This design was run with modified .lib files in place of the original ASAP7 PDK's. Gate delays, capacitances and power were changed (see the excerpt below), so these are not the results of the original ASAP7. The PDK's .lef, .gds and wire RC files are unchanged.

$ cat src/rtl/julia_pixel_writer.sv
// Captures Julia pixel colours on the shared iteration count, buffers them in a FIFO and
// drains them to the frame buffer over req/ack. Optional macro JULIA_BLACK_COUNT_EN adds black_count.
module julia_pixel_writer #(
  parameter int          H_RES         = 640,
  parameter int          V_RES         = 480,
  parameter int          FIFO_DEPTH    = 8,
  parameter logic [12:0] CAPTURE_COUNT = 13'd8191,
  parameter int          ADDR_W        = 19
) (
  input  logic                          clk,
  input  logic                          rst,
  input  logic                          clr,
  input  logic [12:0]                   count,
  input  logic [7:0]                    red_in,
  input  logic [7:0]                    blue_in,
  output logic                          mem_wr_req,
  input  logic                          mem_wr_ack,
  output logic [ADDR_W-1:0]             mem_addr,
  output logic [15:0]                   mem_data,
  output logic [$clog2(FIFO_DEPTH):0]   fifo_level,
  output logic                          overflow,
  output logic                          frame_done
`ifdef JULIA_BLACK_COUNT_EN
  ,
  output logic [ADDR_W-1:0]             black_count
`endif
);

  localparam int                PTR_W     = $clog2(FIFO_DEPTH);
  localparam int                LVL_W     = PTR_W + 1;
  localparam logic [LVL_W-1:0]  DEPTH_L   = LVL_W'(FIFO_DEPTH);
  localparam logic [ADDR_W-1:0] LAST_ADDR = ADDR_W'(H_RES * V_RES - 1);

  typedef enum logic {
    S_IDLE  = 1'b0,
    S_WRITE = 1'b1
  } state_t;

  state_t            r_state;
  state_t            w_state_nxt;

  logic [15:0]       r_fifo [FIFO_DEPTH];
  logic [PTR_W-1:0]  r_wr_ptr;
  logic [PTR_W-1:0]  r_rd_ptr;
  logic [ADDR_W-1:0] r_addr_cnt;

  logic              w_capture;
  logic              w_push;
  logic              w_drop;
  logic              w_empty;
  logic              w_pop;
  logic              w_load;
  logic              w_ack_take;
  logic              w_last_ack;
  logic [ADDR_W-1:0] w_addr_inc;
  logic [ADDR_W-1:0] w_load_addr;

  // A push is judged against the pre-edge level; a same-cycle pop cannot rescue it.
  assign w_capture   = (count == CAPTURE_COUNT);
  assign w_push      = w_capture && (fifo_level < DEPTH_L);
  assign w_drop      = w_capture && (fifo_level >= DEPTH_L);
  assign w_empty     = (fifo_level == '0);
  assign w_addr_inc  = (r_addr_cnt == LAST_ADDR) ? '0 : r_addr_cnt + 1'b1;
  assign w_load_addr = w_ack_take ? w_addr_inc : r_addr_cnt;
  assign w_last_ack  = w_ack_take && (r_addr_cnt == LAST_ADDR);

  always_ff @(posedge clk or negedge rst) begin
    if (!rst) begin
      r_state <= S_IDLE;
    end else if (clr) begin
      r_state <= S_IDLE;
    end else begin
      r_state <= w_state_nxt;
    end
  end

  always_comb begin
    w_state_nxt = r_state;
    w_pop       = 1'b0;
    w_load      = 1'b0;
    w_ack_take  = 1'b0;
    case (r_state)
      S_IDLE: begin
        if (!w_empty) begin
          w_pop       = 1'b1;
          w_load      = 1'b1;
          w_state_nxt = S_WRITE;
        end
      end
      S_WRITE: begin
        if (mem_wr_ack) begin
          w_ack_take = 1'b1;
          if (!w_empty) begin
            w_pop  = 1'b1;
            w_load = 1'b1;
          end else begin
            w_state_nxt = S_IDLE;
          end
        end
      end
      default: w_state_nxt = S_IDLE;
    endcase
  end

  always_ff @(posedge clk) begin
    if (w_push) begin
      r_fifo[r_wr_ptr] <= {red_in, blue_in};
    end
  end

  always_ff @(posedge clk or negedge rst) begin
    if (!rst) begin
      r_wr_ptr   <= '0;
      r_rd_ptr   <= '0;
      fifo_level <= '0;
      overflow   <= 1'b0;
      mem_wr_req <= 1'b0;
      mem_addr   <= '0;
      mem_data   <= '0;
      r_addr_cnt <= '0;
      frame_done <= 1'b0;
    end else if (clr) begin
      r_wr_ptr   <= '0;
      r_rd_ptr   <= '0;
      fifo_level <= '0;
      overflow   <= 1'b0;
      mem_wr_req <= 1'b0;
      mem_addr   <= '0;
      mem_data   <= '0;
      r_addr_cnt <= '0;
      frame_done <= 1'b0;
    end else begin
      if (w_push) begin
        r_wr_ptr <= r_wr_ptr + 1'b1;
      end
      if (w_pop) begin
        r_rd_ptr <= r_rd_ptr + 1'b1;
      end
      fifo_level <= fifo_level + LVL_W'(w_push) - LVL_W'(w_pop);
      if (w_drop) begin
        overflow <= 1'b1;
      end
      mem_wr_req <= (w_state_nxt == S_WRITE);
      if (w_load) begin
        mem_data <= r_fifo[r_rd_ptr];
        mem_addr <= w_load_addr;
      end
      if (w_ack_take) begin
        r_addr_cnt <= w_addr_inc;
      end
      frame_done <= w_last_ack;
    end
  end

`ifdef JULIA_BLACK_COUNT_EN
  logic [ADDR_W-1:0] r_black_acc;

  // The final pixel's ack is folded straight into the published total.
  always_ff @(posedge clk or negedge rst) begin
    if (!rst) begin
      r_black_acc <= '0;
      black_count <= '0;
    end else if (clr) begin
      r_black_acc <= '0;
      black_count <= '0;
    end else if (w_last_ack) begin
      black_count <= r_black_acc + ADDR_W'(mem_data == 16'h0000);
      r_black_acc <= '0;
    end else if (w_ack_take && (mem_data == 16'h0000)) begin
      r_black_acc <= r_black_acc + 1'b1;
    end
  end
`endif

endmodule

$ cat config.mk
export PLATFORM = asap7
export DESIGN_NAME = julia_pixel_writer
export DESIGN_NICKNAME = d
export VERILOG_FILES = /design/src/rtl/julia_pixel_writer.sv
export SDC_FILE = /design/constraint.sdc
export NUM_CORES = 1
export LEC_CHECK = 0
export BUFFER_PORTS_ARGS = -buffer_cell BUFx2_ASAP7_75t_R
export CAP_MARGIN = 20
export CORE_MARGIN = 1.2
export CORE_UTILIZATION = 32
export CORNER = TC
export DETAILED_ROUTE_END_ITERATION = 10
export SLEW_MARGIN = 10
export SYNTH_ARGS = -nofsm -noshare
export SYNTH_HDL_FRONTEND = slang
export SYNTH_SLANG_ARGS = --single-unit
export TC_NLDM_LIB_FILES = /design/modified/asap7sc7p5t_AO_RVT_TT_nldm_211120.lib /design/modified/asap7sc7p5t_INVBUF_RVT_TT_nldm_220122.lib /design/modified/asap7sc7p5t_OA_RVT_TT_nldm_211120.lib /design/modified/asap7sc7p5t_SIMPLE_RVT_TT_nldm_211120.lib /design/modified/asap7sc7p5t_SEQ_RVT_TT_nldm_220123.lib
$ cat constraint.sdc
# times in ps, capacitances in fF
create_clock -name clk -period 1090 [get_ports clk]
set_input_delay 109 -clock clk [delete_from_list [all_inputs] [get_ports clk]]
set_output_delay 109 -clock clk [all_outputs]
set_load 2 [all_outputs]
$ cat asap7_excerpts/config.mk
# Excerpt of asap7/config.mk
# A value set with ?= is a default, which the design's own settings replace.
export DONT_USE_CELLS          = *x1p*_ASAP7* *xp*_ASAP7*
export DONT_USE_CELLS          += SDF* ICG*
export IO_PLACER_H             ?= M4
export IO_PLACER_V             ?= M5
export PLACE_DENSITY ?= 0.60
export MIN_ROUTING_LAYER       ?= M2
export MIN_CLK_ROUTING_LAYER   ?= M4
export MAX_ROUTING_LAYER       ?= M7
$ cat asap7_excerpts/tech.lef
# Excerpt of asap7/lef/asap7_tech_1x_201209.lef
LAYER M1
  TYPE ROUTING ;
  DIRECTION VERTICAL ;
  PITCH 0.036 ;
  WIDTH 0.018 ;
END M1
LAYER M2
  TYPE ROUTING ;
  DIRECTION HORIZONTAL ;
  WIDTH 0.018 ;
  PITCH 0.045 0.036 ;
END M2
LAYER M3
  TYPE ROUTING ;
  DIRECTION VERTICAL ;
  PITCH 0.036 ;
  WIDTH 0.018 ;
END M3
LAYER M4
  TYPE ROUTING ;
  DIRECTION HORIZONTAL ;
  PITCH 0.048 ;
  WIDTH 0.024 ;
END M4
LAYER M5
  TYPE ROUTING ;
  DIRECTION VERTICAL ;
  PITCH 0.048 ;
  WIDTH 0.024 ;
END M5
LAYER M6
  TYPE ROUTING ;
  DIRECTION HORIZONTAL ;
  PITCH 0.064 ;
  WIDTH 0.032 ;
END M6
LAYER M7
  TYPE ROUTING ;
  DIRECTION VERTICAL ;
  PITCH 0.064 ;
  WIDTH 0.032 ;
  TYPE ROUTING ;
  DIRECTION VERTICAL ;
END M7
# Excerpt of asap7/lef/asap7sc7p5t_28_R_1x_220121a.lef
SITE asap7sc7p5t
  CLASS CORE ;
  SIZE 0.054 BY 0.270 ;
END asap7sc7p5t
$ cat asap7_excerpts/setRC.tcl
# Excerpt of asap7/setRC.tcl
# kohm/um and fF/um, for estimates until the routed wires are extracted.
set_layer_rc -layer M2 -resistance 4.62311E-02 -capacitance 1.84542E-01
set_layer_rc -layer M3 -resistance 3.63251E-02 -capacitance 1.53955E-01
set_layer_rc -layer M4 -resistance 2.03083E-02 -capacitance 1.89434E-01
set_layer_rc -layer M5 -resistance 1.93005E-02 -capacitance 1.71593E-01
set_layer_rc -layer M6 -resistance 1.18619E-02 -capacitance 1.76146E-01
set_layer_rc -layer M7 -resistance 1.25311E-02 -capacitance 1.47030E-01
set_wire_rc -signal -resistance 3.23151E-02 -capacitance 1.73323E-01
set_wire_rc -clock -resistance 5.13971E-02 -capacitance 1.44549E-01
$ cat asap7_excerpts/modified/cells.lib
/* modified .lib: these are not the original PDK's values */
/* Excerpt of the modified library that the flow read. It holds, for a selection of cell families,
   the type with the most instances after synthesis of the first run. Some cells of the worst setup
   path after layout of the first run are included. Delay tables are given for some arcs of that
   path, cut to the rows and columns near its slews and loads. The other tables are samples, cut to
   their first index points. Units and nominal conditions, the same in each file, are given once.
   Everything else is left out. */
/* /design/modified/asap7sc7p5t_AO_RVT_TT_nldm_211120.lib (modified) */
library (asap7sc7p5t_AO_RVT_TT_nldm_211120) {
  delay_model : table_lookup;
  capacitive_load_unit (1,ff);
  leakage_power_unit : "1pW";
  time_unit : "1ps";
  voltage_unit : "1V";
  input_threshold_pct_fall : 50;
  input_threshold_pct_rise : 50;
  nom_voltage : 0.7;
  output_threshold_pct_fall : 50;
  output_threshold_pct_rise : 50;
  slew_lower_threshold_pct_fall : 10;
  slew_lower_threshold_pct_rise : 10;
  slew_upper_threshold_pct_fall : 90;
  slew_upper_threshold_pct_rise : 90;
  lu_table_template (delay_template_7x7_x1) {
    variable_1 : input_net_transition;
    variable_2 : total_output_net_capacitance;
  }
  cell (AO21x1_ASAP7_75t_R) {
    area : 0.08748;
    leakage_power () {
      value : 183.213;
    }
    pin (Y) {
      direction : output;
      function : "(A1 * A2) + (B)";
      max_capacitance : 46.08;
      timing () {
        related_pin : "A1";
        timing_sense : positive_unate;
        timing_type : combinational;
        cell_rise (delay_template_7x7_x1) {
          index_1 ("5, 10, 20");
          index_2 ("0.72, 1.44, 2.88");
          values ( \
            "14.1359, 16.9105, 21.9521", \
            "15.0752, 17.8484, 22.8854", \
            "16.8006, 19.5767, 24.6239" \
          );
        }
      }
    }
    pin (A1) {
      direction : input;
      capacitance : 0.489302;
    }
    pin (A2) {
      direction : input;
      capacitance : 0.501618;
    }
    pin (B) {
      direction : input;
      capacitance : 0.502249;
    }
  }
}
/* /design/modified/asap7sc7p5t_INVBUF_RVT_TT_nldm_220122.lib (modified) */
library (asap7sc7p5t_INVBUF_RVT_TT_nldm_211120) {
  lu_table_template (delay_template_7x7_x1) {
    variable_1 : input_net_transition;
    variable_2 : total_output_net_capacitance;
  }
  cell (BUFx2_ASAP7_75t_R) {
    area : 0.0729;
    leakage_power () {
      value : 203.275;
    }
    pin (Y) {
      direction : output;
      function : "A";
      max_capacitance : 92.16;
    }
    pin (A) {
      direction : input;
      capacitance : 0.406052;
    }
  }
  cell (BUFx3_ASAP7_75t_R) {
    area : 0.08748;
    pin (Y) {
      direction : output;
      function : "A";
      max_capacitance : 92.16;
      timing () {
        related_pin : "A";
        timing_sense : positive_unate;
        timing_type : combinational;
        cell_fall (delay_template_7x7_x1) {
          index_1 ("40, 80, 160, 320");
          index_2 ("11.52, 23.04");
          values ( \
            "51.3941, 67.1017", \
            "62.8995, 78.7613", \
            "78.7404, 94.8514", \
            "100.709, 117.106" \
          );
        }
      }
    }
    pin (A) {
      direction : input;
      capacitance : 0.478488;
    }
  }
  cell (INVx1_ASAP7_75t_R) {
    area : 0.04374;
    leakage_power () {
      value : 58.321;
    }
    pin (Y) {
      direction : output;
      function : "!A";
      max_capacitance : 46.08;
      timing () {
        related_pin : "A";
        timing_sense : negative_unate;
        timing_type : combinational;
        cell_fall (delay_template_7x7_x1) {
          index_1 ("160, 320");
          index_2 ("11.52, 23.04, 46.08");
          values ( \
            "101.342, 147.94, 229.797", \
            "137.146, 200.671, 294.467" \
          );
        }
      }
    }
    pin (A) {
      direction : input;
      capacitance : 0.452547;
    }
  }
}
/* /design/modified/asap7sc7p5t_OA_RVT_TT_nldm_211120.lib (modified) */
library (asap7sc7p5t_OA_RVT_TT_nldm_211120) {
  lu_table_template (delay_template_7x7_x1) {
    variable_1 : input_net_transition;
    variable_2 : total_output_net_capacitance;
  }
  power_lut_template (power_template_7x7_x1) {
    variable_1 : input_transition_time;
    variable_2 : total_output_net_capacitance;
  }
  cell (OA21x2_ASAP7_75t_R) {
    area : 0.10206;
    leakage_power () {
      value : 257.842;
    }
    pin (Y) {
      direction : output;
      function : "(A1 * B) + (A2 * B)";
      max_capacitance : 92.16;
      timing () {
        related_pin : "A2";
        timing_sense : positive_unate;
        timing_type : combinational;
        cell_rise (delay_template_7x7_x1) {
          index_1 ("160, 320");
          index_2 ("1.44, 2.88, 5.76");
          values ( \
            "60.6278, 65.7846, 74.269", \
            "76.3719, 82.1251, 91.4344" \
          );
        }
      }
      internal_power () {
        related_pin : "B";
        when : "(!A1 * A2)";
        rise_power (power_template_7x7_x1) {
          index_1 ("5, 10");
          index_2 ("1.44, 2.88, 5.76");
          values ( \
            "0.0926813, 0.09716, 0.101704", \
            "0.0907054, 0.0950492, 0.0997094" \
          );
        }
      }
    }
    pin (A1) {
      direction : input;
      capacitance : 0.454841;
    }
    pin (A2) {
      direction : input;
      capacitance : 0.479611;
    }
    pin (B) {
      direction : input;
      capacitance : 0.469576;
    }
  }
}
/* /design/modified/asap7sc7p5t_SIMPLE_RVT_TT_nldm_211120.lib (modified) */
library (asap7sc7p5t_SIMPLE_RVT_TT_nldm_211120) {
  lu_table_template (delay_template_7x7_x1) {
    variable_1 : input_net_transition;
    variable_2 : total_output_net_capacitance;
  }
  power_lut_template (power_template_7x7_x1) {
    variable_1 : input_transition_time;
    variable_2 : total_output_net_capacitance;
  }
  cell (AND3x1_ASAP7_75t_R) {
    area : 0.08748;
    pin (Y) {
      direction : output;
      function : "(A * B * C)";
      max_capacitance : 46.08;
      timing () {
        related_pin : "A";
        timing_sense : positive_unate;
        timing_type : combinational;
        cell_fall (delay_template_7x7_x1) {
          index_1 ("20, 40, 80");
          index_2 ("0.72, 1.44, 2.88");
          values ( \
            "14.7819, 16.8691, 20.6855", \
            "18.3589, 20.5411, 24.4557", \
            "23.2225, 25.5519, 29.5565" \
          );
        }
      }
    }
    pin (A) {
      direction : input;
      capacitance : 0.572062;
    }
    pin (B) {
      direction : input;
      capacitance : 0.536425;
    }
    pin (C) {
      direction : input;
      capacitance : 0.535721;
    }
  }
  cell (AND4x1_ASAP7_75t_R) {
    area : 0.10206;
    leakage_power () {
      value : 79.2299;
    }
    pin (Y) {
      direction : output;
      function : "(A * B * C * D)";
      max_capacitance : 46.08;
    }
    pin (A) {
      direction : input;
      capacitance : 0.576781;
    }
    pin (B) {
      direction : input;
      capacitance : 0.535945;
    }
    pin (C) {
      direction : input;
      capacitance : 0.532825;
    }
    pin (D) {
      direction : input;
      capacitance : 0.550746;
    }
  }
  cell (FAx1_ASAP7_75t_R) {
    area : 0.20412;
    leakage_power () {
      value : 163.386;
    }
    pin (CON) {
      direction : output;
      function : "(!A * !B) + (!A * !CI) + (!B * !CI)";
      max_capacitance : 46.08;
      timing () {
        related_pin : "A";
        timing_sense : negative_unate;
        timing_type : combinational;
        cell_rise (delay_template_7x7_x1) {
          index_1 ("5, 10, 20");
          index_2 ("0.72, 1.44, 2.88");
          values ( \
            "23.3152, 30.1546, 43.7586", \
            "25.2572, 32.1619, 45.7493", \
            "28.7323, 35.6284, 49.2698" \
          );
        }
      }
    }
    pin (SN) {
      direction : output;
      function : "(A * B * !CI) + (A * !B * CI) + (!A * B * CI) + (!A * !B * !CI)";
      max_capacitance : 46.08;
    }
    pin (A) {
      direction : input;
      capacitance : 1.24233;
    }
    pin (B) {
      direction : input;
      capacitance : 1.35776;
    }
    pin (CI) {
      direction : input;
      capacitance : 1.01623;
    }
  }
  cell (NAND2x1_ASAP7_75t_R) {
    area : 0.08748;
    leakage_power () {
      value : 85.7614;
    }
    pin (Y) {
      direction : output;
      function : "(!A) + (!B)";
      max_capacitance : 46.08;
      timing () {
        related_pin : "B";
        timing_sense : negative_unate;
        timing_type : combinational;
        cell_rise (delay_template_7x7_x1) {
          index_1 ("5, 10");
          index_2 ("11.52, 23.04, 46.08");
          values ( \
            "37.1505, 69.8633, 135.25", \
            "38.442, 71.1392, 136.537" \
          );
        }
      }
      internal_power () {
        related_pin : "B";
        rise_power (power_template_7x7_x1) {
          index_1 ("5, 10");
          index_2 ("0.72, 1.44");
          values ( \
            "0.160933, 0.167335", \
            "0.154602, 0.159617" \
          );
        }
      }
    }
    pin (A) {
      direction : input;
      capacitance : 0.871361;
    }
    pin (B) {
      direction : input;
      capacitance : 0.871491;
    }
  }
  cell (NOR2x1_ASAP7_75t_R) {
    area : 0.08748;
    leakage_power () {
      value : 92.731;
    }
    pin (Y) {
      direction : output;
      function : "(!A * !B)";
      max_capacitance : 46.08;
      timing () {
        related_pin : "A";
        timing_sense : negative_unate;
        timing_type : combinational;
        cell_rise (delay_template_7x7_x1) {
          index_1 ("5, 10");
          index_2 ("0.72, 1.44");
          values ( \
            "12.6298, 16.4477", \
            "14.6759, 18.524" \
          );
        }
      }
    }
    pin (A) {
      direction : input;
      capacitance : 0.75102;
    }
    pin (B) {
      direction : input;
      capacitance : 0.762885;
    }
  }
  cell (OR3x1_ASAP7_75t_R) {
    area : 0.08748;
    leakage_power () {
      value : 131.386;
    }
    pin (Y) {
      direction : output;
      function : "(A) + (B) + (C)";
      max_capacitance : 46.08;
      timing () {
        related_pin : "A";
        timing_sense : positive_unate;
        timing_type : combinational;
        cell_rise (delay_template_7x7_x1) {
          index_1 ("5, 10, 20");
          index_2 ("0.72, 1.44, 2.88");
          values ( \
            "17.03, 20.9472, 28.3913", \
            "19.1749, 23.0847, 30.5405", \
            "22.8549, 26.7741, 34.2382" \
          );
        }
      }
    }
    pin (A) {
      direction : input;
      capacitance : 0.425886;
    }
    pin (B) {
      direction : input;
      capacitance : 0.398205;
    }
    pin (C) {
      direction : input;
      capacitance : 0.398411;
    }
  }
  cell (TIEHIx1_ASAP7_75t_R) {
    area : 0.04374;
    leakage_power () {
      value : 0.868065;
    }
    pin (H) {
      direction : output;
      function : "1";
    }
  }
  cell (XNOR2x2_ASAP7_75t_R) {
    area : 0.16038;
    leakage_power () {
      value : 364.267;
    }
    pin (Y) {
      direction : output;
      function : "(A * B) + (!A * !B)";
      max_capacitance : 92.16;
      timing () {
        related_pin : "A";
        timing_sense : positive_unate;
        timing_type : combinational;
        when : "B";
        cell_rise (delay_template_7x7_x1) {
          index_1 ("5, 10, 20");
          index_2 ("1.44, 2.88");
          values ( \
            "20.5566, 24.0258", \
            "21.6404, 25.1092", \
            "23.7508, 27.2081" \
          );
        }
      }
    }
    pin (A) {
      direction : input;
      capacitance : 0.661405;
    }
    pin (B) {
      direction : input;
      capacitance : 0.639437;
    }
  }
}
/* /design/modified/asap7sc7p5t_SEQ_RVT_TT_nldm_220123.lib (modified) */
library (asap7sc7p5t_SEQ_RVT_TT_nldm_220123) {
  lu_table_template (delay_template_7x7) {
    variable_1 : input_net_transition;
    variable_2 : total_output_net_capacitance;
  }
  power_lut_template (passive_power_template_7x1) {
    variable_1 : input_transition_time;
  }
  cell (DFFASRHQNx1_ASAP7_75t_R) {
    area : 0.37908;
    pin (QN) {
      direction : output;
      function : "IQN";
      max_capacitance : 46.08;
      timing () {
        related_pin : "CLK";
        timing_sense : non_unate;
        timing_type : rising_edge;
        cell_rise (delay_template_7x7) {
          index_1 ("10, 20, 40");
          index_2 ("11.52, 23.04, 46.08");
          values ( \
            "109.322, 157.165, 251.837", \
            "112.836, 160.517, 255.506", \
            "118.612, 166.456, 261.13" \
          );
        }
      }
    }
    pin (CLK) {
      direction : input;
      capacitance : 0.472157;
    }
    pin (D) {
      direction : input;
      capacitance : 0.572913;
    }
    pin (RESETN) {
      direction : input;
      capacitance : 0.754586;
    }
    pin (SETN) {
      direction : input;
      capacitance : 1.10104;
    }
    ff (IQN,IQNN) {
      clear : "!SETN";
      clocked_on : "CLK";
      next_state : "!D";
      preset : "!RESETN";
    }
  }
  cell (DFFHQNx1_ASAP7_75t_R) {
    area : 0.2916;
    leakage_power () {
      value : 202.169;
    }
    pin (QN) {
      direction : output;
      function : "IQN";
      max_capacitance : 46.08;
    }
    pin (CLK) {
      direction : input;
      capacitance : 0.484231;
      internal_power () {
        when : "(!D * !QN)";
        fall_power (passive_power_template_7x1) {
          index_1 ("5, 10");
          values ( \
            "0.327087, 0.325131" \
          );
        }
      }
    }
    pin (D) {
      direction : input;
      capacitance : 0.569998;
    }
    ff (IQN,IQNN) {
      clocked_on : "CLK";
      next_state : "!D";
    }
  }
}
The following results are with the modified .lib, not the original.
* After elaboration in Yosys (flattened, before gate mapping)
Memories as Yosys holds them, arrays and structs flattened.
Cells that the tools add are included.
** Storage, ports and cells
- Register bits after elaboration :: 67
- Bits in latches :: 0
- Memory bits (writable) :: 128
- Bits in read-only memories :: 0
- Input bits :: 33
- Output and inout bits :: 42
- Word-level logic and storage cells :: 52
- Memories kept :: 1
** Operators by class
- $add $sub $neg :: 5
- $mul :: 0
- Divide/modulo/power cells :: 0
- $lt $le $gt $ge :: 2
- Equality and inequality tests :: 2
- Shift operators :: 0
- Multiplexer cells :: 25
- Bitwise operators :: 1
- Reductions and logical operators :: 7
** Memories
- r_fifo :: depth 8, bits a word 16, read ports 1, clocked after Yosys merged registers in 0, write ports 1, RTL line 42 : logic [15:0] r_fifo [FIFO_DEPTH];
** Operator list (count)
- $mux W19 :: 5
- $mux W16 :: 2
- $add A19 B1 Y19 const B :: 1
- $eq A19 B19 Y1 const B :: 1
- $eq A13 B13 Y1 const B :: 1
- $mux W3 :: 4
- $mux W1 :: 11
- $add A3 B1 Y3 const B :: 2
- $reduce_bool A2 Y1 :: 3
- $add A4 B1 Y4 :: 1
- $ge A4 B4 Y1 const B :: 1
- $logic_not A4 Y1 :: 1
- $lt A4 B4 Y1 const B :: 1
- $mux W4 :: 1
- $pmux W1 S2 :: 2
- $sub A4 B1 Y4 :: 1
- $logic_and A1 B1 Y1 :: 3
- $not A1 Y1 :: 1

* Depth between registers and ports, before layout
Gate-level depths: netlist of the first run.
- Word-level depth :: 6
- Mapped depth :: 9

* Worst setup path before layout of the first run
No wires, ideal clock.
- Kind :: input to register
- Start :: input port mem_wr_ack
- End :: register mem_addr[18]
- Setup time :: 8.2 ps
- Data arrival time :: 367.6 ps
- Setup slack :: 714.2 ps
- Stages on the path :: 7
- Path buffers :: 2
- Cells stage by stage :: INVx1 -> OR5x1 -> BUFx6f -> OR5x1 -> OR3x1 -> AO32x1 -> BUFx6f
** On the way
- Longest elaborated chain between the ends :: 5
- Elaborated cells between the ends (all ways) :: 8
- Classes of those cells :: mux (7); reduce/logical (1)
** RTL lines
- start: declaration :: RTL line 17 : input logic mem_wr_ack,
- $mux W1 :: RTL line 91 : if (mem_wr_ack) begin
- $mux W1 :: RTL line 82 : case (r_state)
- $mux W19
- $mux W19 :: RTL line 144 : if (w_load) begin
- $mux W19 :: RTL line 122 : end else if (clr) begin
- end signal: assignment :: RTL line 146 : mem_addr <= w_load_addr;
- end: declaration :: RTL line 18 : output logic [ADDR_W-1:0] mem_addr,
Several ways; a longest one is shown, not always the timed one. The select of a mux whose other input is x is not followed.
A chain may end at the register's enable or synchronous reset.

* Worst setup path in the final report of the first run
- Start :: register r_wr_ptr[2]
- End :: memory r_fifo[4][9]
** RTL lines
- start: declaration :: RTL line 43 : logic [PTR_W-1:0] r_wr_ptr;
- start signal: assignment :: RTL line 134 : r_wr_ptr <= r_wr_ptr + 1'b1;
- end: declaration :: RTL line 42
Straight into the memory's write port.

* The excerpt's cells in the synthesized netlist of the first run
** Cells by type
- NAND2x1 :: count 142, total area 12.422 um^2
- DFFHQNx1 :: count 128, total area 37.325 um^2
- INVx1 :: count 117, total area 5.118 um^2
- BUFx2 :: count 110, total area 8.019 um^2
- OA21x2 :: count 83, total area 8.471 um^2
- DFFASRHQNx1 :: count 67, total area 25.398 um^2
- AO21x1 :: count 66, total area 5.774 um^2
- AND4x1 :: count 52, total area 5.307 um^2
- OR3x1 :: count 45, total area 3.937 um^2
- AND3x1 :: count 20, total area 1.750 um^2
- XNOR2x2 :: count 13, total area 2.085 um^2
- NOR2x1 :: count 11, total area 0.962 um^2
- FAx1 :: count 1, total area 0.204 um^2
- TIEHIx1 :: count 1, total area 0.044 um^2
- types not in the excerpt (17) :: count 157, total area 18.342 um^2
- total :: count 1013, total area 135.157 um^2

* Worst setup path after layout of the first run, arc by arc
Extracted parasitics: loads include the wires, and delays are computed at the effective capacitance, not at the whole load.
** Launch
- Kind :: register to register
- Launch clock arrival :: 103.8 ps
** Arcs
- DFFASRHQNx1 :: timing arc CLK->QN, edges rise->rise, input wire delay 0.0 ps, input slew 24.0 ps, load capacitance 16.37 fF, cell delay 132.7 ps
- INVx1 :: timing arc A->Y, edges rise->fall, input wire delay 3.0 ps, input slew 166.6 ps, load capacitance 13.25 fF, cell delay 108.9 ps
- BUFx3 :: timing arc A->Y, edges fall->fall, input wire delay 0.3 ps, input slew 137.9 ps, load capacitance 15.81 fF, cell delay 77.8 ps
- AND3x1 :: timing arc A->Y, edges fall->fall, input wire delay 2.4 ps, input slew 58.7 ps, load capacitance 0.93 fF, cell delay 21.2 ps
- NAND2x1 :: timing arc B->Y, edges fall->rise, input wire delay 0.1 ps, input slew 8.5 ps, load capacitance 29.22 fF, cell delay 84.2 ps
- OA21x2 :: timing arc A2->Y, edges rise->rise, input wire delay 8.5 ps, input slew 208.6 ps, load capacitance 0.66 fF, cell delay 62.5 ps
** At the end point
- Data arrival time :: 605.4 ps
- Data required time :: 1177.6 ps
- Setup slack :: 572.2 ps

The following results are with the modified .lib, not the original.
==> results of run 1 <==
-- per-layer routing --
| metal | vias up | track usage [%] | share of wire, % |
|---|---|---|---|
| M3 | 421 | 13.3 | 48 |
| M2 | 5077 | 15.2 | 40 |
| M7 | - | 0 | 0 |
| M1 | 3446 | - | - |
| M6 | 0 | 0 | 0 |
| M5 | 0 | 1.83 | 2.8 |
| M4 | 75 | 2.51 | 8.4 |
-- synth_stat cells, drive strengths merged --
cell and instances:
NOR2 11, AO221 1, OR2 7, AO32 22, AOI21 2, OR5 3
OR4 12, DFFHQN 128, AND5 3, AND2 13, NAND2 142, NAND3 3
OAI21 6, AND4 52, FA 1, XOR2 5, AO22 4, INV 118
OA211 67, BUF 112, OA21 83, TIEHI 1, AO21 66, DFFASRHQN 67
AND3 20, AO31 2, OR3 45, OAI22 4, XNOR2 13
-- through the flow --
stage	total power, mW	hold WS, ps	utilization, %	area (um^2)	setup WS, ps
2_1_floorplan	0.227	54.2	-	138	714
3_3_place_gp	0.245	56.3	33.7	140	584
3_5_place_dp	0.246	59.0	33.7	140	577
4_1_cts	0.375	14.5	35.5	147	573
5_1_grt	0.389	10.4	35.5	147	552
6_report	0.371	15.9	35.5	147	572
-- report_power, final --
group | total (mW) | leakage, nW | internal (mW) | switching [mW]
Combinational | 0.118 | 103 | 0.0462 | 0.0716
Sequential | 0.122 | 32.9 | 0.114 | 0.00794
Clock | 0.131 | 10.7 | 0.0454 | 0.0857
-- sequential cells by signal, indices dropped and copies added, names as in the netlist --
name,cells
r_addr_cnt,19
frame_done,1
mem_data,16
mem_wr_req,1
fifo_level,4
r_wr_ptr,3
r_fifo,128
r_rd_ptr,3
mem_addr,19
overflow,1
-- cells by family after synthesis --
family,after synthesis,share of synthesized area (%)
fa+ha+maj,1,0.151
simple gates,311,21.1
xor+xnor,18,2.14
other cells,1,0.0324
buf+inv,230,9.98
flops,195,46.4
compound gates,257,20.2
-- area by class of cell --
class                           count  area (um^2)
Tie cell                           67         2.93
Tap cell                          150         4.37
Clock buffer                       18         3.57
Timing Repair Buffer               78         5.76
Inverter                          118         5.18
Multi-Input combinational cell    587         58.9
Sequential cell                   195         62.7
Clock inverter                     14         3.78
Fill cell                        1942          267
-- path summary, 6_finish.rpt --
check	end	cells past startpoint	slack, ps	start
max	r_fifo[4][9]	5	572	r_wr_ptr[2]
min	mem_addr[7]	1	16	rst
max reg2reg	r_fifo[4][9]	5	572	r_wr_ptr[2]
min reg2reg	overflow	1	57	overflow
max in group asynchronous	mem_data[8]	2	924	rst
min in group clk	overflow	2	42	clr
==> flow_summary_export.csv, run 1 <==
group,metric,value,unit
outcome,status,"finished clean",
critical_path,required,1178,ps
detailed_routing,drt_iter0_markers,214,
timing,rsz0062_at_grt,"false",
synthesis,yosysSeqAreaShare,46.4,%
detailed_routing,routed_wl,2930,um
pwr,leakage,147,nW
synthesis,syn_inst,1013,
timing,setup_viol,0,
critical_path,cpPeakStageDelay,133,ps
synthesis,synthTopCellsByArea,"DFFHQNx1 28%, DFFASRHQNx1 19%, NAND2x1 9.2%",
timing,finClkSkew,9.37,ps
critical_path,critical_path_buf_inv_count,2,
finish,antenna_cells,0,
timing,hold_viol,0,
pwr,p_per_area,2520,nW/um^2
detailed_routing,drt-m2-wl,1180,um
placement,placed_cells,1195,
placement,hpwl,1880,um
detailed_routing,vias,9019,
synthesis,postSynthAreaPerCell,0.133,um^2
floorplan,start_util,32.6,%
job,cap_violations,0,
critical_path,endpoint_kind,"flop",
synthesis,netlist_area,135,um^2
critical_path,crit_path_max_fanout,32,
detailed_routing,wl_per_cell,2.39,um
detailed_routing,ant_nets,0,
floorplan,core_area,414,um^2
clock_tree,clock_sinks,195,
global_routing,overflow,0,
detailed_routing,viasPerCell,7.35,
clock_tree,htreeDepth,4,
clock_tree,insertion_delay,108,ps
global_routing,grt_use_total,6.73,%
critical_path,cp_top_family,"buffers and inverters",
synthesis,netlist.area_leader.share,27.6,%
timing,timing.final.crit_share,47.5,%
pwr,peakVddDrop,0.932,mV
floorplan,die_h,23.0,um
synthesis,synth_top_area_cell,"DFFHQNx1",
detailed_routing,post-route-drc-count,0,
global_routing,grt_max_degree,69,
clock_tree,postCtsSetupBuffers,0,
detailed_routing,drt-pass1-iter-count,4,
clock_tree,cts.path.max_buffers,2,
clock_tree,cts_hold_buf,0,
critical_path,critPathSlowestCell,"DFFASRHQNx1",
timing,fmax,1930,MHz
synthesis,synth.distinct_cells,31,
synthesis,ys_ff_latch,195,
critical_path,cp.arrival,605,ps
clock_tree,cts_tree,"done",
finish,final_common_cell,"NAND2x1",
timing,slew_violations,0,
detailed_routing,dr_wl_m3,1420,um
floorplan,design.die.area,527,um^2
clock_tree,cts_buffers,17,
clock_tree,clockRootBuffer,"BUFx4",
floorplan,die_w,23.0,um
floorplan,ios,75,
clock_tree,cts-resized-gates,0,
finish,nets,1098,
clock_tree,cts.clk_slew.worst_paths,24,ps
synthesis,ys_warn_count,1,
placement,gp_congestion,0.559,
global_routing,grt_pass1_vias,8031,
floorplan,row_count,75,
finish,layout_common_cells,"142 x NAND2x1, 128 x DFFHQNx1, 117 x INVx1, 83 x OA21x2, 73 x BUFx2",
finish,layout-drive-gt1-share,27.9,%
finish,final_cells,1227,
timing,min_period,518,ps
critical_path,crit_type,"reg -> reg",
critical_path,startpoint_type,"flop",
worst_hold_path,worstHoldPathType,"in -> async",
finish,syn2layout_area_growth,8.92,%
timing,worst_pin_slew,232,ps
timing,tns,0,ps
detailed_routing,wl_m4,245,um
placement,port_buffers,74,
global_routing,grt_pass1_wl,4490,um
critical_path,worstPathCellList,"INVx1 > BUFx3 > AND3x1 > NAND2x1 > OA21x2",
timing,slew_headroom,27.6,%
(Power assumes the default switching activity.)
==> run 2, diff against run 1 <==
==> constraint.sdc (replaced) <==
# times in ps, capacitances in fF
create_clock -name clk -period 500 [get_ports clk]
set_input_delay 50 -clock clk [delete_from_list [all_inputs] [get_ports clk]]
set_output_delay 50 -clock clk [all_outputs]
set_load 2 [all_outputs]
The following results are with the modified .lib, not the original.
==> flow_summary_export.csv, run 2 (same netlist as run 1, synthesis figures left out) <==
group,metric,value,unit
detailed_routing,vias,9194,
clock_tree,cts.clk_slew.worst_paths,26,ps
global_routing,grt_pass1_wl,4590,um
detailed_routing,drt-pass1-iter-count,4,
timing,min_period,373,ps
pwr,p_per_area,5450,nW/um^2
finish,layout_common_cells,"142 x NAND2x1, 128 x DFFHQNx1, 117 x INVx1, 98 x BUFx2, 83 x OA21x2",
clock_tree,htreeDepth,4,
finish,finish.utilization,36.2,%
finish,syn2layout_area_growth,11.0,%
timing,hold_viol,0,
timing,timing.final.crit_share,74.6,%
timing,finClkSkew,8.48,ps
floorplan,die_w,23.0,um
detailed_routing,drt_iter0_markers,202,
placement,gp_congestion,0.559,
worst_hold_path,min_from,"blue_in[2]",
finish,nets,1135,
detailed_routing,post-route-drc-count,0,
global_routing,overflow,0,
job,cap_violations,0,
timing,rsz0062_at_grt,"false",
clock_tree,insertion_delay,106,ps
timing,tns,0,ps
timing,worst_pin_slew,235,ps
timing,setup_viol,0,
floorplan,row_count,75,
timing,fmax,2680,MHz
clock_tree,cts-resized-gates,0,
clock_tree,cts_buffers,17,
finish,final_common_cell,"NAND2x1",
finish,top_register,"r_fifo",
detailed_routing,ant_nets,0,
critical_path,required,583,ps
placement,port_buffers,74,
timing,slew_violations,0,
critical_path,endpoint_kind,"flop",
detailed_routing,viasPerCell,7.27,
floorplan,core_area,414,um^2
floorplan,start_util,32.6,%
critical_path,crit_path_max_fanout,8,
clock_tree,clock_sinks,195,
finish,nFillCells,2003,
finish,largest_reg_flops,128,
critical_path,cp.arrival,456,ps
finish,final_cells,1264,
clock_tree,cts.path.max_buffers,2,
critical_path,setup.worst_path.start,"r_addr_cnt[3]",
placement,placed_cells,1207,
finish,layout-drive-gt1-share,30.3,%
global_routing,grt_use_total,6.87,%
pwr,peakVddDrop,2.10,mV
outcome,status,"finished clean",
detailed_routing,wl_per_cell,2.35,um
clock_tree,cts_tree,"done",
worst_hold_path,worstHoldPathType,"in -> reg",
critical_path,startpoint_type,"flop",
pwr,leakage,153,nW
timing,slew_headroom,26.6,%
floorplan,die_h,23.0,um
floorplan,ios,75,
clock_tree,postCtsSetupBuffers,0,
global_routing,grt_max_degree,54,
finish,reg.largest.list,"r_fifo x128, mem_addr x19, r_addr_cnt x19",
finish,antenna_cells,0,
detailed_routing,routed_wl,2970,um
floorplan,design.die.area,527,um^2
clock_tree,cts_hold_buf,24,
global_routing,grt_pass1_vias,8442,
placement,hpwl,1880,um
critical_path,crit_type,"reg -> reg",
clock_tree,clockRootBuffer,"BUFx4",
critical_path,r2r_start,"r_addr_cnt[3]",
-- run 2: changes by cell type in the layout (fill, tap and decap cells not counted), moves of 2 or more --
cell,previous run,this run
BUFx2,73,98
BUFx3,5,12
BUFx6f,0,6
INVx6,3,0
CKINVDCx5p33,3,5
CKINVDCx8,2,0
-- run 2: per-stage QoR --
| stage | setup slack (ps) | power, mW | hold WS [ps] | area (um^2) |
|---|---|---|---|---|
| finish | 127 | 0.818 | 8.92 | 150 |
| floorplan | 133 | 0.496 | 28.0 | 138 |
| CTS | 134 | 0.826 | 1.54 | 150 |
| global route | 122 | 0.858 | 2.53 | 150 |
| global placement | 144 | 0.543 | 56.9 | 141 |
| detailed placement | 140 | 0.545 | 56.6 | 141 |
-- run 2: power breakdown --
| group | switching, mW | internal, mW |
|---|---|---|
| combinational | 0.160 | 0.108 |
| sequential | 0.0176 | 0.249 |
| clock | 0.180 | 0.103 |
-- run 2: critical path, cell delays in order (launching register included) --
cell and delay [ps]:
DFFASRHQNx1 75, OR2x2 39, OR5x1 86, OR5x1 88, XOR2x2 41, AO32x1 20
-- run 2: path summary, 6_finish.rpt --
path	to	slack, ps	cells past startpoint
worst min register to register	mem_addr[8]	59	1
worst max-delay path	mem_addr[17]	127	5
min in group asynchronous	mem_addr[17]	24	5
worst min-delay path	r_fifo[7][2]	9	4
worst max register to register	mem_addr[17]	127	5
max in group asynchronous	r_addr_cnt[16]	335	6
-- run 2: layout make-up --
| cell class | count | area (um^2) | area share, % |
|---|---|---|---|
| clock buffer | 19 | 3.95 | 2.63 |
| clock inverter | 13 | 3.09 | 2.06 |
| inverter | 118 | 5.18 | 3.45 |
| multi-input combinational | 587 | 58.9 | 39.2 |
| sequential | 195 | 62.7 | 41.8 |
| tap | 150 | 4.37 | 2.91 |
| tie | 67 | 2.93 | 1.95 |
| timing repair buffer | 115 | 8.92 | 5.95 |
-- run 2: metal layers --
layer / GRT usage (%) / wire length (um) / up-vias
M1: - / - / 3520
M3: 14.3 / 1490 / 470
M2: 15.3 / 1190 / 5122
M7: 0.0636 / 3 / -
M6: 0 / 0 / 2
M4: 2.11 / 219 / 78
M5: 1.57 / 62 / 2
==> run 3, diff against run 2 <==
==> constraint.sdc (replaced) <==
# times in ps, capacitances in fF
create_clock -name clk -period 390 [get_ports clk]
set_input_delay 39 -clock clk [delete_from_list [all_inputs] [get_ports clk]]
set_output_delay 39 -clock clk [all_outputs]
set_load 2 [all_outputs]
The following results are with the modified .lib, not the original.
==> flow_summary_export.csv, run 3 (same netlist as run 1, synthesis figures left out) <==
group,metric,value,unit
timing,hold_viol,0,
detailed_routing,routed_wl,3020,um
floorplan,die_w,23.0,um
detailed_routing,viasPerCell,7.17,
finish,regArea,62.7,um^2
global_routing,grt_pass1_vias,8393,
placement,placed_cells,1215,
finish,layout-drive-gt1-share,33.6,%
critical_path,startpoint_type,"flop",
critical_path,crit_type,"reg -> reg",
clock_tree,insertion_delay,107,ps
critical_path,required,487,ps
pwr,finalPower,1.09,mW
timing,tns,0,ps
finish,top_register,"r_fifo",
timing,finClkSkew,8.50,ps
floorplan,row_count,75,
placement,port_buffers,74,
timing,timing.final.crit_share,95.4,%
floorplan,ios,75,
clock_tree,clockRootBuffer,"BUFx4",
global_routing,overflow,0,
placement,hpwl,1910,um
detailed_routing,post-route-drc-count,0,
detailed_routing,ant_nets,0,
pwr,leakage,164,nW
detailed_routing,drt_iter0_markers,170,
finish,finish.utilization,37.4,%
finish,largest_reg_flops,128,
finish,antenna_cells,0,
critical_path,crit_path_max_fanout,8,
clock_tree,cts.clk_slew.worst_paths,26,ps
floorplan,start_util,32.6,%
global_routing,grt_use_total,6.90,%
finish,nFillCells,1992,
detailed_routing,wl_per_cell,2.29,um
critical_path,cp.arrival,469,ps
finish,layout_common_cells,"145 x BUFx2, 142 x NAND2x1, 128 x DFFHQNx1, 117 x INVx1, 83 x OA21x2",
clock_tree,cts_tree,"done",
finish,nets,1190,
floorplan,die_h,23.0,um
timing,slew_headroom,20.3,%
finish,final_cells,1318,
finish,final_common_cell,"BUFx2",
worst_hold_path,worstHoldPathType,"in -> reg",
clock_tree,clock_sinks,195,
finish,reg.largest.list,"r_fifo x128, mem_addr x19, r_addr_cnt x19",
timing,slew_violations,0,
timing,worst_pin_slew,255,ps
global_routing,grt_pass1_wl,4600,um
finish,syn2layout_area_growth,14.6,%
critical_path,endpoint_kind,"flop",
timing,fmax,2690,MHz
finish,multi_input_area,58.9,um^2
clock_tree,cts-resized-gates,0,
clock_tree,htreeDepth,4,
detailed_routing,drt-pass1-iter-count,4,
placement,gp_congestion,0.567,
outcome,status,"finished clean",
timing,rsz0062_at_grt,"false",
floorplan,design.die.area,527,um^2
pwr,peakVddDrop,2.04,mV
detailed_routing,vias,9448,
job,cap_violations,0,
timing,min_period,372,ps
global_routing,grt_max_degree,44,
floorplan,core_area,414,um^2
pwr,p_per_area,7030,nW/um^2
clock_tree,postCtsSetupBuffers,0,
timing,setup_viol,0,
clock_tree,cts_buffers,17,
clock_tree,cts.path.max_buffers,2,
==> run 3: changes by cell type in the layout (fill, tap and decap cells not counted) <==
cell,before,now
CKINVDCx5p33,5,2
BUFx8,0,2
BUFx2,98,145
BUFx3,12,19
INVx3,2,0
BUFx10,16,17
BUFx5,0,1
INVx4,1,0
BUFx24,1,4
INVx2,2,1
==> run 3: area by class of cell <==
| cell class | count | share of cell area [%] |
|---|---|---|
| flip-flops and latches | 195 | 40.5 |
| clock buffers | 25 | 3.74 |
| clock inverters | 6 | 1.19 |
| well taps | 150 | 2.82 |
| multi-input cells | 587 | 38.0 |
| inverters | 118 | 3.34 |
| tie cells | 67 | 1.89 |
| repair buffers | 170 | 8.47 |
==> run 3: repair_timing <==
| item | 4_1_cts | 5_1_grt |
|---|---|---|
| hold buffers | 72 | 0 |
| hold endpoints to repair | 189 | 0 |
| endpoints found under the setup margin | 0 | 0 |
==> run 3: worst paths after layout <==
check	from	end	slack, ps	cells past startpoint
worst max-delay path	r_addr_cnt[0]	mem_addr[18]	18	5
worst min-delay path	blue_in[7]	r_fifo[4][7]	12	4
worst max register to register	r_addr_cnt[0]	mem_addr[18]	18	5
worst min register to register	mem_addr[14]	mem_addr[14]	60	1
max in group asynchronous	rst	mem_data[1]	260	5
min in group asynchronous	rst	mem_addr[12]	16	5
==> run 3: stage by stage <==
step           hold WS [ps]  cell area (um^2)  setup WS (ps)
2_1_floorplan          17.0               138           23.2
3_3_place_gp           56.5               142           32.0
3_5_place_dp           57.1               142           30.9
4_1_cts                7.43               155           20.9
5_1_grt                6.20               155           9.91
6_report               12.3               155           17.9
==> run 3: critical path: stages (launching register included) <==
cell and delay (ps):
DFFASRHQNx1 71, OR2x2 40, OR5x1 85, OR5x1 89, OR3x1 48, AO32x1 26
==> run 3: report_power, final <==
| part | leakage [nW] | switching, mW | internal [mW] |
|---|---|---|---|
| clock | 14.4 | 0.221 | 0.181 |
| combinational | 117 | 0.215 | 0.140 |
| sequential | 32.9 | 0.0127 | 0.320 |
| total | 164 | 0.448 | 0.640 |
==> run 3: layer usage <==
metal / routed length, um / vias to the layer above / global-route usage [%]
M6: 0 / 0 / 0
M3: 1470 / 437 / 13.8
M2: 1270 / 5296 / 16.1
M4: 190 / 86 / 1.78
M1: - / 3629 / -
M7: 0 / - / 0
M5: 86 / 0 / 2.00
